--- src/rtl/fetch_pkg.sv ---
// Shared types and constants for the instruction fetch stage.
//   fetch_state_e : request FSM states (REQ, WAIT, FULL)
//   NOP_INSTR     : instruction word presented while the IF/ID entry is empty
//   RESET_PC      : boot address, shared with the program counter
package fetch_pkg;

  typedef enum logic [1:0] {
    REQ  = 2'd0,
    WAIT = 2'd1,
    FULL = 2'd2
  } fetch_state_e;

  localparam logic [31:0] NOP_INSTR = 32'h0000_0000;
  localparam logic [31:0] RESET_PC  = 32'h0000_3000;

endpackage

--- src/rtl/fetch_skid_buf.sv ---
// One-entry {instr, pc} holding buffer for a response that arrives while
// decode is stalled on a live IF/ID entry.
//   clock, reset     : clock and synchronous active-high reset (buffer empty)
//   wrEn             : capture wrInstr/wrPc, buffer becomes full
//   rdEn             : consume the entry, buffer becomes empty
//   clear            : discard the entry (dominates wrEn/rdEn)
//   wrInstr, wrPc    : entry to capture
//   full             : buffer holds an entry
//   rdInstr, rdPc    : buffered entry
module fetch_skid_buf #(
  parameter int unsigned ADDR_W = 32,
  parameter int unsigned DATA_W = 32
) (
  input  logic              clock,
  input  logic              reset,
  input  logic              wrEn,
  input  logic              rdEn,
  input  logic              clear,
  input  logic [DATA_W-1:0] wrInstr,
  input  logic [ADDR_W-1:0] wrPc,
  output logic              full,
  output logic [DATA_W-1:0] rdInstr,
  output logic [ADDR_W-1:0] rdPc
);

  always_ff @(posedge clock) begin
    if (reset) begin
      full    <= 1'b0;
      rdInstr <= '0;
      rdPc    <= '0;
    end else begin
      if (clear) begin
        full <= 1'b0;
      end else if (wrEn) begin
        full <= 1'b1;
      end else if (rdEn) begin
        full <= 1'b0;
      end
      if (wrEn && !clear) begin
        rdInstr <= wrInstr;
        rdPc    <= wrPc;
      end
    end
  end

endmodule

--- src/rtl/fetch_stage.sv ---
// Instruction fetch stage: issues one valid/ready request at a time to
// instruction memory, captures the response into the IF/ID register, and
// releases the PC (pcHold=0) only when an instruction retires or on a jump.
//   clock, reset          : clock and synchronous active-high reset
//   pcValue               : current PC (bits [1:0] ignored)
//   pcHold                : 0 lets the PC load its next/jump value this edge
//   flush                 : jump taken this cycle, squashes in-flight work
//   imemReq*              : fetch request channel (valid/ready/address)
//   imemResp*             : instruction response (latency >= 1 cycle)
//   stallIn               : decode cannot accept a new IF/ID entry
//   ifidValid/Instr/Pc/PcPlus4 : IF/ID pipeline register
module fetch_stage #(
  parameter int unsigned       ADDR_W    = 32,
  parameter int unsigned       DATA_W    = 32,
  parameter logic [DATA_W-1:0] NOP_INSTR = DATA_W'(fetch_pkg::NOP_INSTR)
) (
  input  logic              clock,
  input  logic              reset,
  input  logic [ADDR_W-1:0] pcValue,
  output logic              pcHold,
  input  logic              flush,
  output logic              imemReqValid,
  input  logic              imemReqReady,
  output logic [ADDR_W-1:0] imemReqAddr,
  input  logic              imemRespValid,
  input  logic [DATA_W-1:0] imemRespData,
  input  logic              stallIn,
  output logic              ifidValid,
  output logic [DATA_W-1:0] ifidInstr,
  output logic [ADDR_W-1:0] ifidPc,
  output logic [ADDR_W-1:0] ifidPcPlus4
);

  import fetch_pkg::*;

  fetch_state_e      state_q, state_d;
  logic              drop_q, drop_d;
  logic [ADDR_W-1:0] req_pc_q;
  logic              slot_free;
  logic              retire_resp, buf_wr, buf_rd;
  logic              buf_full;
  logic [DATA_W-1:0] buf_instr;
  logic [ADDR_W-1:0] buf_pc;
  logic              unused_pc_bits;

  assign imemReqAddr    = {pcValue[ADDR_W-1:2], 2'b00};
  assign unused_pc_bits = ^pcValue[1:0];
  assign slot_free      = !ifidValid || !stallIn;

  // State register and drop flag.
  always_ff @(posedge clock) begin
    if (reset) begin
      state_q <= REQ;
      drop_q  <= 1'b0;
    end else begin
      state_q <= state_d;
      drop_q  <= drop_d;
    end
  end

  // Next state. drop marks an outstanding request whose response must be
  // discarded because a jump overtook it.
  always_comb begin
    state_d = state_q;
    drop_d  = drop_q;
    case (state_q)
      REQ: begin
        if (imemReqReady) begin
          state_d = WAIT;
          if (flush) drop_d = 1'b1;
        end
      end
      WAIT: begin
        if (flush) begin
          // A response arriving with the flush is the outstanding one:
          // nothing remains in flight afterwards.
          if (imemRespValid) begin
            state_d = REQ;
            drop_d  = 1'b0;
          end else begin
            drop_d = 1'b1;
          end
        end else if (imemRespValid) begin
          if (drop_q) begin
            state_d = REQ;
            drop_d  = 1'b0;
          end else if (slot_free) begin
            state_d = REQ;
          end else begin
            state_d = FULL;
          end
        end
      end
      FULL: begin
        if (flush || !stallIn) state_d = REQ;
      end
      default: state_d = REQ;
    endcase
  end

  // Outputs and internal strobes decoded from the current state.
  always_comb begin
    imemReqValid = 1'b0;
    pcHold       = 1'b1;
    retire_resp  = 1'b0;
    buf_wr       = 1'b0;
    buf_rd       = 1'b0;
    if (!reset) begin
      imemReqValid = (state_q == REQ);
      retire_resp  = (state_q == WAIT) && imemRespValid && !drop_q && !flush && slot_free;
      buf_wr       = (state_q == WAIT) && imemRespValid && !drop_q && !flush && !slot_free;
      buf_rd       = (state_q == FULL) && buf_full && !stallIn && !flush;
      pcHold       = !(retire_resp || buf_rd || flush);
    end
  end

  // Address of the request in flight, committed on the handshake.
  always_ff @(posedge clock) begin
    if (reset) begin
      req_pc_q <= '0;
    end else if (imemReqValid && imemReqReady) begin
      req_pc_q <= imemReqAddr;
    end
  end

  // IF/ID register.
  always_ff @(posedge clock) begin
    if (reset) begin
      ifidValid   <= 1'b0;
      ifidInstr   <= NOP_INSTR;
      ifidPc      <= '0;
      ifidPcPlus4 <= '0;
    end else if (flush) begin
      ifidValid <= 1'b0;
      ifidInstr <= NOP_INSTR;
    end else if (retire_resp) begin
      ifidValid   <= 1'b1;
      ifidInstr   <= imemRespData;
      ifidPc      <= req_pc_q;
      ifidPcPlus4 <= req_pc_q + ADDR_W'(4);
    end else if (buf_rd) begin
      ifidValid   <= 1'b1;
      ifidInstr   <= buf_instr;
      ifidPc      <= buf_pc;
      ifidPcPlus4 <= buf_pc + ADDR_W'(4);
    end else if (!stallIn) begin
      ifidValid <= 1'b0;
      ifidInstr <= NOP_INSTR;
    end
  end

  fetch_skid_buf #(
    .ADDR_W (ADDR_W),
    .DATA_W (DATA_W)
  ) u_skid (
    .clock   (clock),
    .reset   (reset),
    .wrEn    (buf_wr),
    .rdEn    (buf_rd),
    .clear   (flush),
    .wrInstr (imemRespData),
    .wrPc    (req_pc_q),
    .full    (buf_full),
    .rdInstr (buf_instr),
    .rdPc    (buf_pc)
  );

endmodule

--- config.mk ---
export PLATFORM = asap7
export DESIGN_NAME = fetch_stage
export DESIGN_NICKNAME = d
export VERILOG_FILES = /design/src/rtl/fetch_pkg.sv /design/src/rtl/fetch_skid_buf.sv /design/src/rtl/fetch_stage.sv
export SDC_FILE = /design/constraint.sdc
export NUM_CORES = 1
export LEC_CHECK = 0
export BUFFER_PORTS_ARGS = -buffer_cell BUFx2_ASAP7_75t_R
export CAP_MARGIN = 20
export CORE_MARGIN = 2
export CORE_UTILIZATION = 50
export CORNER = BC
export CTS_CLUSTER_DIAMETER = 20
export DETAILED_ROUTE_END_ITERATION = 7
export GPL_ROUTABILITY_DRIVEN = 0
export PLACE_DENSITY = 0.74
export SLEW_MARGIN = 20
export SYNTH_ARGS = -nofsm -noshare
export SYNTH_HDL_FRONTEND = slang
export SYNTH_SLANG_ARGS = --single-unit
--- constraint.sdc ---
# times in ps, capacitances in fF
create_clock -name clock -period 295 [get_ports clock]
set_input_delay 14.75 -clock clock [delete_from_list [all_inputs] [get_ports clock]]
set_output_delay 14.75 -clock clock [all_outputs]
set_load 1 [all_outputs]
==> results.toml, run 1 <==
[sta]
setup-tns-final_ps = 0
max_freq_ghz = 3.52
max_slew_margin_pct = 38.8
skew_ps = 5.40
fin_crit_ps = 284
finalHoldViolCount = 0
post-route-period-util_pct = 96.3
setup_viol = 0
rsz0062_at_grt = "no"
finalWorstSetupSlack_ps = 11.0
drv_slew = 0
tightest_slew_ps = 196

[floorplanning]
dieArea_um2 = 428
core_um2 = 274
die_y_um = 20.7
num_rows = 61
die_w_um = 20.7
ios = 201
start_util_pct = 50.9

[critical_path]
critPathCaptureType = "primary output"
r2r_slack_ps = 27
crit_fanout = 44
r2r-start = "state_q[1]"
critical_path_class = "flip-flop to primary output"
crit_end = "pcHold"
critPathArrivalTime_ps = 269
cp-start-kind = "flip-flop"
rr_worst_depth = 7
timing.rr.end = "ifidPcPlus4[29]"
crit_path_start = "state_q[0]"
crit_required_ps = 280

[detailed_routing]
ant_nets = 0
first_pass_iters = 4
vias = 11400
drt-total-wl_um = 3400
via_per_inst = 6.90
route.detailed.drc = 0
dr.first_iter.drc_count = 408
drt-wirelength-per-cell_um = 2.06

[synthesis]
synth_top_area_share_pct = 39.5
ys_warn_count = 1
synth-main-ff-cell = "DFFHQNx1"
synth_seq_cells = 189
yosys.cell_types.count = 36
ys_seq_area_share_pct = 39.5
syn_area_um2 = 139
netlist_instances = 1161
yosysMostFrequentCell = "INVx1"
ys_top_cells_by_count = "INVx1 (196), DFFHQNx1 (189), BUFx2 (116), AO21x1 (84), AND2x2 (79)"
yosysTopAreaCell = "DFFHQNx1"
synth.top_cells.by_area = "DFFHQNx1 (40%), OA211x2 (6.4%), INVx1 (6.1%)"
syn_avg_cell_area_um2 = 0.120
ys_async_sr_fraction_pct = 0

[clocking]
clock_path_buffers = 2
clk_pin_slew_worst_paths_ps = 15
htree_levels = 4
cts_tree = "done"
clk_latency_ps = 65
cts.sinks = 189
cts_buffers = 17
cts-root-buf = "BUFx4"

[run]
maxCapViolCount = 0

[placed_design]
dp_hpwl_um = 2330
place_ws_ps = 21.0
io_buffer_count = 192
dpl_cell_area_um2 = 151

[power_and_ir_drop]
p_leak_nw = 119
vdd_drop_max_v = 0.00828
pwr_density_cell_nw_per_um2 = 12000
finalPower_mw = 2.09

[layout]
fin_util_pct = 63.5
final_layout_size_suffix_gt1_share_pct = 47.0
syn_to_final_growth_pct = 24.8
n_antenna_cell = 0
fill_cells = 1410
finalNetCount = 1585
post-route-cell-area_um2 = 174

[global_route]
grt_overflow = 0
grt_pass1_vias = 10100
gr-usage-all-layers_pct = 9.29
grt_max_degree = 97
grt_pass1_wl_um = 5260

[outcome]
status = "complete, no violations"

[min_path]
hp-class = "input pin to flip-flop"
[what timing repair did]
action / in CTS / in global routing
resized for setup: 0 / 1
hold buffers: 226 / 2
setup endpoints to repair: 0 / 1
endpoints found under the hold margin: 99 / 2
setup buffers: 0 / 1
[routing by layer]
layer | track usage (%) | wire length, um
M6 | 0 | 0
M5 | 2.07 | 90
M2 | 22.7 | 1370
M7 | 0 | 0
M3 | 17.2 | 1520
M4 | 3.53 | 407
[worst max-delay path, cell delays in order, from the launching register on]
cell and delay [ps]:
DFFHQNx1 45, INVx1 13, AND4x2 39, NAND2x2 22, BUFx6f 29, AND2x2 27
BUFx2 14
[registers in the layout, summed over array words and instances, names as in the netlist]
register and count:
u_skid.rdPc 30, req_pc_q 30, u_skid.full 1, ifidValid 1
drop_q 1, ifidPcPlus4 30, ifidInstr 32, ifidPc 30
u_skid.rdInstr 32, state_q 2
[cells by family after synthesis]
kind of cell | Yosys count | synth area share, %
simple gates | 354 | 22.9
buf+inv | 318 | 12.7
compound gates | 280 | 22.6
flops | 189 | 39.5
xor+xnor | 19 | 2.19
other cells | 1 | 0.0314
[worst min path at each step]
stage	startpoint	to	slack, ps	depth (start not counted)
2_1_floorplan	pcValue[5]	req_pc_q[5]	18	1
3_3_place_gp	pcValue[13]	req_pc_q[13]	31	2
3_5_place_dp	pcValue[25]	req_pc_q[25]	31	2
4_1_cts	pcValue[2]	req_pc_q[2]	0.4	5
5_1_grt	imemRespData[16]	ifidInstr[16]	0.3	5
6_report	imemRespData[17]	ifidInstr[17]	3	5
[metrics by stage]
step | cells | hold WS, ps
5_1_grt | 1649 | 0.298
3_3_place_gp | 1389 | 31.2
2_1_floorplan | 1166 | 18.3
4_1_cts | 1646 | 0.374
3_5_place_dp | 1389 | 31.4
6_report | 1649 | 3.01
[report_power, final]
part | switching [mW] | internal (mW)
clock network | 0.385 | 0.489
logic | 0.0976 | 0.114
registers | 0.0198 | 0.988
total | 0.502 | 1.59
[cell usage in the layout (no fill, tap or decap), types with 29 or more instances in the layout]
master,count
INVx1,195
OR3x1,68
AO21x1,84
OA21x2,29
NAND2x1,72
DFFHQNx1,189
BUFx2,421
AND3x1,62
OA211x2,76
AO221x1,35
AND2x2,79
[final cells by class]
cell class                      count  area, um^2  share of cell area, %
Inverter                          196        8.59                   4.93
Tap cell                          122        3.56                   2.04
Clock inverter                      8        1.02                  0.586
Tie cell                            6       0.262                  0.151
Multi-Input combinational cell    653        66.6                   38.3
Clock buffer                       23        4.90                   2.81
Timing Repair Buffer              452        34.0                   19.5
Sequential cell                   189        55.1                   31.7
(Power assumes the default switching activity.)
==> run 2, diff against run 1 <==
CTS_CLUSTER_SIZE = 24   (was default)
SYNTH_HIERARCHICAL = 1   (was default)
SYNTH_MINIMUM_KEEP_SIZE = 0   (was default)
==> run 2 against run 1 <==
Against the previous run:
- final cell count grew 2.5%
- non-clock buffer count fell by 16
- hold slack got worse by 1.0 ps
- first-iteration DRC count grew 6.1%
- synthesized area up 4.4%
- critical path depth is the same
- global-route usage rose by 0.49 points
- utilization down 0.34 points
==> results.toml, run 2 <==
[outcome]
status = "complete, no violations"

[layout]
syn_to_final_growth_pct = 23.2
mostFrequentLayoutCells = "BUFx2 (403), INVx1 (243), DFFHQNx1 (193), OR3x1 (120), OA211x2 (97)"
finalNetCount = 1624
fill_cells = 1501
layout.cells.non_filler = 1691
final_common_cell = "BUFx2"
fin_util_pct = 63.2
final_layout_size_suffix_gt1_share_pct = 43.4
n_antenna_cell = 0

[clocking]
cts-root-buf = "BUFx4"
cts_buffers = 17
clk_latency_ps = 65
cts.sinks = 193
clock_path_buffers = 2
clk_pin_slew_worst_paths_ps = 15
cts_tree = "done"
cts_setup_buffers = 0
htree_levels = 4

[min_path]
hold_depth = 5
hold_end = "ifidInstr[30]"
hp-class = "input pin to flip-flop"
hp-start = "imemRespData[30]"

[synthesis]
synth-main-ff-cell = "DFFHQNx1"
yosys.cell_types.count = 40
ys_async_sr_fraction_pct = 0
ys_seq_area_share_pct = 38.7
syn_area_um2 = 146
synth.top_cells.by_area = "DFFHQNx1 (39%), OA211x2 (7.8%), INVx1 (7.3%)"
ys_top_cells_by_count = "INVx1 (243), DFFHQNx1 (193), OR3x1 (120), BUFx2 (107), OA211x2 (97)"
netlist_instances = 1220
yosysMostFrequentCell = "INVx1"
yosysTopAreaCell = "DFFHQNx1"
synth_top_area_share_pct = 38.7
ys_warn_count = 33
syn_avg_cell_area_um2 = 0.119
synth_seq_cells = 193

[sta]
finalHoldViolCount = 0
setup_viol = 0
drv_slew = 0
fin_crit_ps = 276
tightest_slew_ps = 130
max_freq_ghz = 3.63
skew_ps = 5.32
rsz0062_at_grt = "no"
max_slew_margin_pct = 59.5
post-route-period-util_pct = 93.4
setup-tns-final_ps = 0

[critical_path]
r2r_slack_ps = 22
crit_path_start = "state_q[0]"
r2r-start = "state_q[0]"
crit_required_ps = 280
critPathCaptureType = "primary output"
cp-start-kind = "flip-flop"
critPathArrivalTime_ps = 261
crit_fanout = 27
timing.rr.end = "ifidPcPlus4[24]"
critical_path_class = "flip-flop to primary output"
rr_worst_depth = 8

[global_route]
grt_max_degree = 65
grt_pass1_vias = 10500
grt_overflow = 0
gr-usage-all-layers_pct = 9.78
grt_pass1_wl_um = 5620

[detailed_routing]
drt-total-wl_um = 3700
dr.first_iter.drc_count = 433
first_pass_iters = 4
wl_m2_um = 1480
vias = 12100
route.m4.wl_um = 478
ant_nets = 0
route.detailed.drc = 0
routed-wl-m3_um = 1600
via_per_inst = 7.18
drt-wirelength-per-cell_um = 2.19

[power_and_ir_drop]
p_leak_nw = 122
vdd_drop_max_v = 0.00409
pwr_density_cell_nw_per_um2 = 12100

[floorplanning]
ios = 201
num_rows = 62
start_util_pct = 51.3
die_y_um = 21.1
die_w_um = 21.1
dieArea_um2 = 444
core_um2 = 284

[placed_design]
placedCellCount = 1452
io_buffer_count = 196
dp_hpwl_um = 2520

[run]
maxCapViolCount = 0
run 2: per-stage QoR:
stage / setup slack, ps / total power, mW / instance area [um^2] / hold WS, ps
2_1_floorplan: 30.5 / 1.17 / 146 / 18.3
3_3_place_gp: 24.9 / 1.21 / 157 / 31.4
3_5_place_dp: 23.8 / 1.22 / 157 / 31.5
4_1_cts: 17.3 / 2.16 / 179 / 0.189
5_1_grt: 9.03 / 2.20 / 179 / 0.527
6_report: 19.3 / 2.16 / 179 / 2.01
run 2: cell type report:
type                       count  area, um^2  share of cell area [%]
multi-input combinational    658        68.6                    38.3
inverter                     244        10.7                    5.98
tap                          124        3.62                    2.02
tie                            4       0.175                  0.0975
clock inverter                12        2.70                    1.50
timing repair buffer         436        32.8                    18.3
sequential                   193        56.3                    31.4
clock buffer                  20        4.48                    2.50
run 2: logic make-up after synthesis:
kind of cell	count (synthesis)	share of synthesized area, %
other	1	0.0301
AO/OA/AOI/OAI	281	22.3
XOR/XNOR	18	1.99
buffers and inverters	368	14.2
AND/OR/NAND/NOR	359	22.8
flip-flops	193	38.7
run 2: how the worst max path moves through the flow:
stage,to,slack (ps),cells after the start
2_1_floorplan,ifidPcPlus4[24],30,9
3_3_place_gp,ifidPcPlus4[26],25,8
3_5_place_dp,ifidPcPlus4[27],24,8
4_1_cts,pcHold,17,6
5_1_grt,pcHold,9,6
6_report,pcHold,19,6
run 2: layer usage:
layer | share of wire, % | vias to the layer above | GRT usage [%]
M1 | - | 4747 | -
M2 | 40 | 6308 | 24.7
M3 | 43 | 952 | 17.6
M4 | 13 | 124 | 3.15
M5 | 3.7 | 2 | 2.53
M6 | 0 | 0 | 0
M7 | 0 | - | 0
run 2: timing repair:
| action | CTS | global route |
|---|---|---|
| hold buffers | 202 | 5 |
| gates resized for setup | 0 | 0 |
| endpoints found under the setup margin | 0 | 0 |
| endpoints found under the hold margin | 98 | 5 |
run 2: report_power, final:
group / internal (mW) / switching [mW]
combinational: 0.114 / 0.101
clock: 0.474 / 0.447
sequential: 1.01 / 0.0192
total: 1.60 / 0.566
run 2: critical path: stages, from the launching register on:
cell and delay [ps]:
DFFHQNx1 50, INVx1 16, AND5x2 37, BUFx6f 23
AO21x2 38, AOI21x1 10, BUFx2 18
==> run 3, diff against run 2 <==
MAX_ROUTING_LAYER = M5   (was default)
SYNTH_HIERARCHICAL = default   (was 1)
SYNTH_MINIMUM_KEEP_SIZE = default   (was 0)
==> run 3 against run 2 <==
Against the previous run:
- via count is 7.3% lower
- clock skew rose by 0.28 ps
- sequential power hardly changed
- global-route usage increased by 2.3 points
- count of clock-buffer cells in the layout grew 1
- largest power group unchanged
- final cell count decreased by 2.7%
- largest cell class unchanged
- power is 6.2% lower
==> results.toml, run 3 (same netlist as run 1, synthesis figures left out) <==
[layout]
final_layout_size_suffix_gt1_share_pct = 46.9
mostFrequentLayoutCells = "BUFx2 (419), INVx1 (195), DFFHQNx1 (188), AO21x1 (84), AND2x2 (79)"
finalNetCount = 1583
seqCellArea_um2 = 55.1
n_antenna_cell = 0
multiInputGateArea_um2 = 66.6
fill_cells = 1432
largestRegisters = "ifidInstr: 32 flops, u_skid.rdInstr: 32 flops"
final_common_cell = "BUFx2"
syn_to_final_growth_pct = 24.5

[critical_path]
cp-start-kind = "flip-flop"
critical_path_class = "flip-flop to primary output"
crit_required_ps = 280
critPathCaptureType = "primary output"
r2r-start = "state_q[0]"
timing.rr.end = "ifidPcPlus4[30]"
r2r_slack_ps = 25
crit_fanout = 44
rr_worst_depth = 8
critPathArrivalTime_ps = 270

[min_path]
hp-class = "input pin to flip-flop"
hold_end = "ifidInstr[16]"
hold_depth = 5
hp-start = "imemRespData[16]"

[detailed_routing]
dr.first_iter.drc_count = 310
first_pass_iters = 4
ant_nets = 0
vias = 11300
drt-wirelength-per-cell_um = 2.04
wl_m2_um = 1410
route.detailed.drc = 0
routed-wl-m3_um = 1450
drt-total-wl_um = 3360
route.m4.wl_um = 372
via_per_inst = 6.83

[clocking]
clock_path_buffers = 2
cts_tree = "done"
clk_pin_slew_worst_paths_ps = 14
cts.sinks = 189
cts_buffers = 17
clk_latency_ps = 65
cts-root-buf = "BUFx4"
htree_levels = 4

[placed_design]
dp_hpwl_um = 2330
io_buffer_count = 192

[power_and_ir_drop]
pwr_density_cell_nw_per_um2 = 11700
pwr-share-clk_pct = 40.0
internal_power_mw = 1.53
combinationalPowerShare_pct = 10.4
p_seq_share_pct = 49.7
vdd_drop_max_v = 0.00828
netSwitchingFraction_pct = 24.7
power_switching_mw = 0.501
p_leak_nw = 119

[run]
maxCapViolCount = 0

[floorplanning]
dieArea_um2 = 428
num_rows = 61
die_y_um = 20.7
die_w_um = 20.7
ios = 201
start_util_pct = 50.9
core_um2 = 274

[sta]
fin_hold_ws_ps = 3.86
max_slew_margin_pct = 49.6
max_freq_ghz = 3.51
drv_slew = 0
post-route-period-util_pct = 96.6
setup-tns-final_ps = 0
setup_viol = 0
skew_ps = 5.60
tightest_slew_ps = 161
rsz0062_at_grt = "no"
fin_crit_ps = 285
finalHoldViolCount = 0

[global_route]
grt_pass1_vias = 10100
gr-usage-all-layers_pct = 12.0
grt_overflow = 0
grt_max_degree = 97
grt_pass1_wl_um = 5190

[outcome]
status = "complete, no violations"
[run 3: cell types whose count changed in the layout (fill, tap and decap cells not counted), moves of 14 or more]
| cell | previous run | this run |
|---|---|---|
| AO21x1 | 67 | 84 |
| OA211x2 | 97 | 76 |
| AOI21x1 | 14 | 28 |
| OR3x1 | 120 | 68 |
| INVx1 | 243 | 195 |
| BUFx2 | 403 | 419 |
| AND2x2 | 48 | 79 |
| NAND2x1 | 35 | 72 |
[run 3: repair_timing]
item | CTS | global route
hold endpoints to repair | 99 | 0
setup buffers | 0 | 0
hold buffers | 227 | 0
gates resized for setup | 0 | 4
endpoints found under the setup margin | 0 | 1
[run 3: worst max path at each step]
stage | slack (ps) | endpoint | depth (start not counted) | from
4_1_cts | 5 | pcHold | 6 | state_q[0]
6_report | 10 | pcHold | 6 | state_q[0]
5_1_grt | 4 | pcHold | 6 | state_q[0]
2_1_floorplan | 29 | ifidPcPlus4[29] | 9 | state_q[1]
3_3_place_gp | 23 | ifidPcPlus4[30] | 8 | state_q[0]
3_5_place_dp | 19 | ifidPcPlus4[30] | 8 | state_q[0]
[run 3: cell type report]
cell class,instances,share of cell area [%]
sequential,189,31.8
inverter,196,4.95
timing repair buffer,450,19.6
clock inverter,9,0.655
clock buffer,21,2.46
multi-input combinational,653,38.4
tap,122,2.05
tie,6,0.151
[run 3: per-layer routing]
layer  part of all wire [%]  vias up  track usage (%)
M1                        -     4526                -
M2                       42     5873             23.0
M3                       43      740             16.7
M4                       11      111             2.95
M5                      3.7        0             2.75
M6                        0        0                -
M7                        0        -                -
[run 3: power groups by stage]
stage                     Clock, mW  Sequential [mW]  Combinational, mW
after global routing          0.846             1.01              0.221
after floorplan                   0             1.04              0.110
after CTS                     0.819             1.01              0.209
after global placement            0             1.04              0.149
after detailed placement          0             1.04              0.150
final                         0.812             1.01              0.210
[run 3: through the flow]
step	worst slack [ps]	cell area, um^2	total power, mW	util [%]	std cells
after CTS	4.82	173	2.04	63.3	1646
final	9.94	174	2.03	63.4	1646
after global routing	3.86	174	2.08	63.4	1646
after floorplan	28.8	140	1.15	-	1166
after global placement	23.3	151	1.19	55.3	1389
after detailed placement	19.4	151	1.19	55.3	1389
[run 3: worst max-delay path, stage by stage, from the launching register on]
cell,delay (ps)
DFFHQNx2,50
INVx1,13
AND4x2,39
NAND2x2,23
BUFx12f,26
AND2x2,26
BUFx2,14
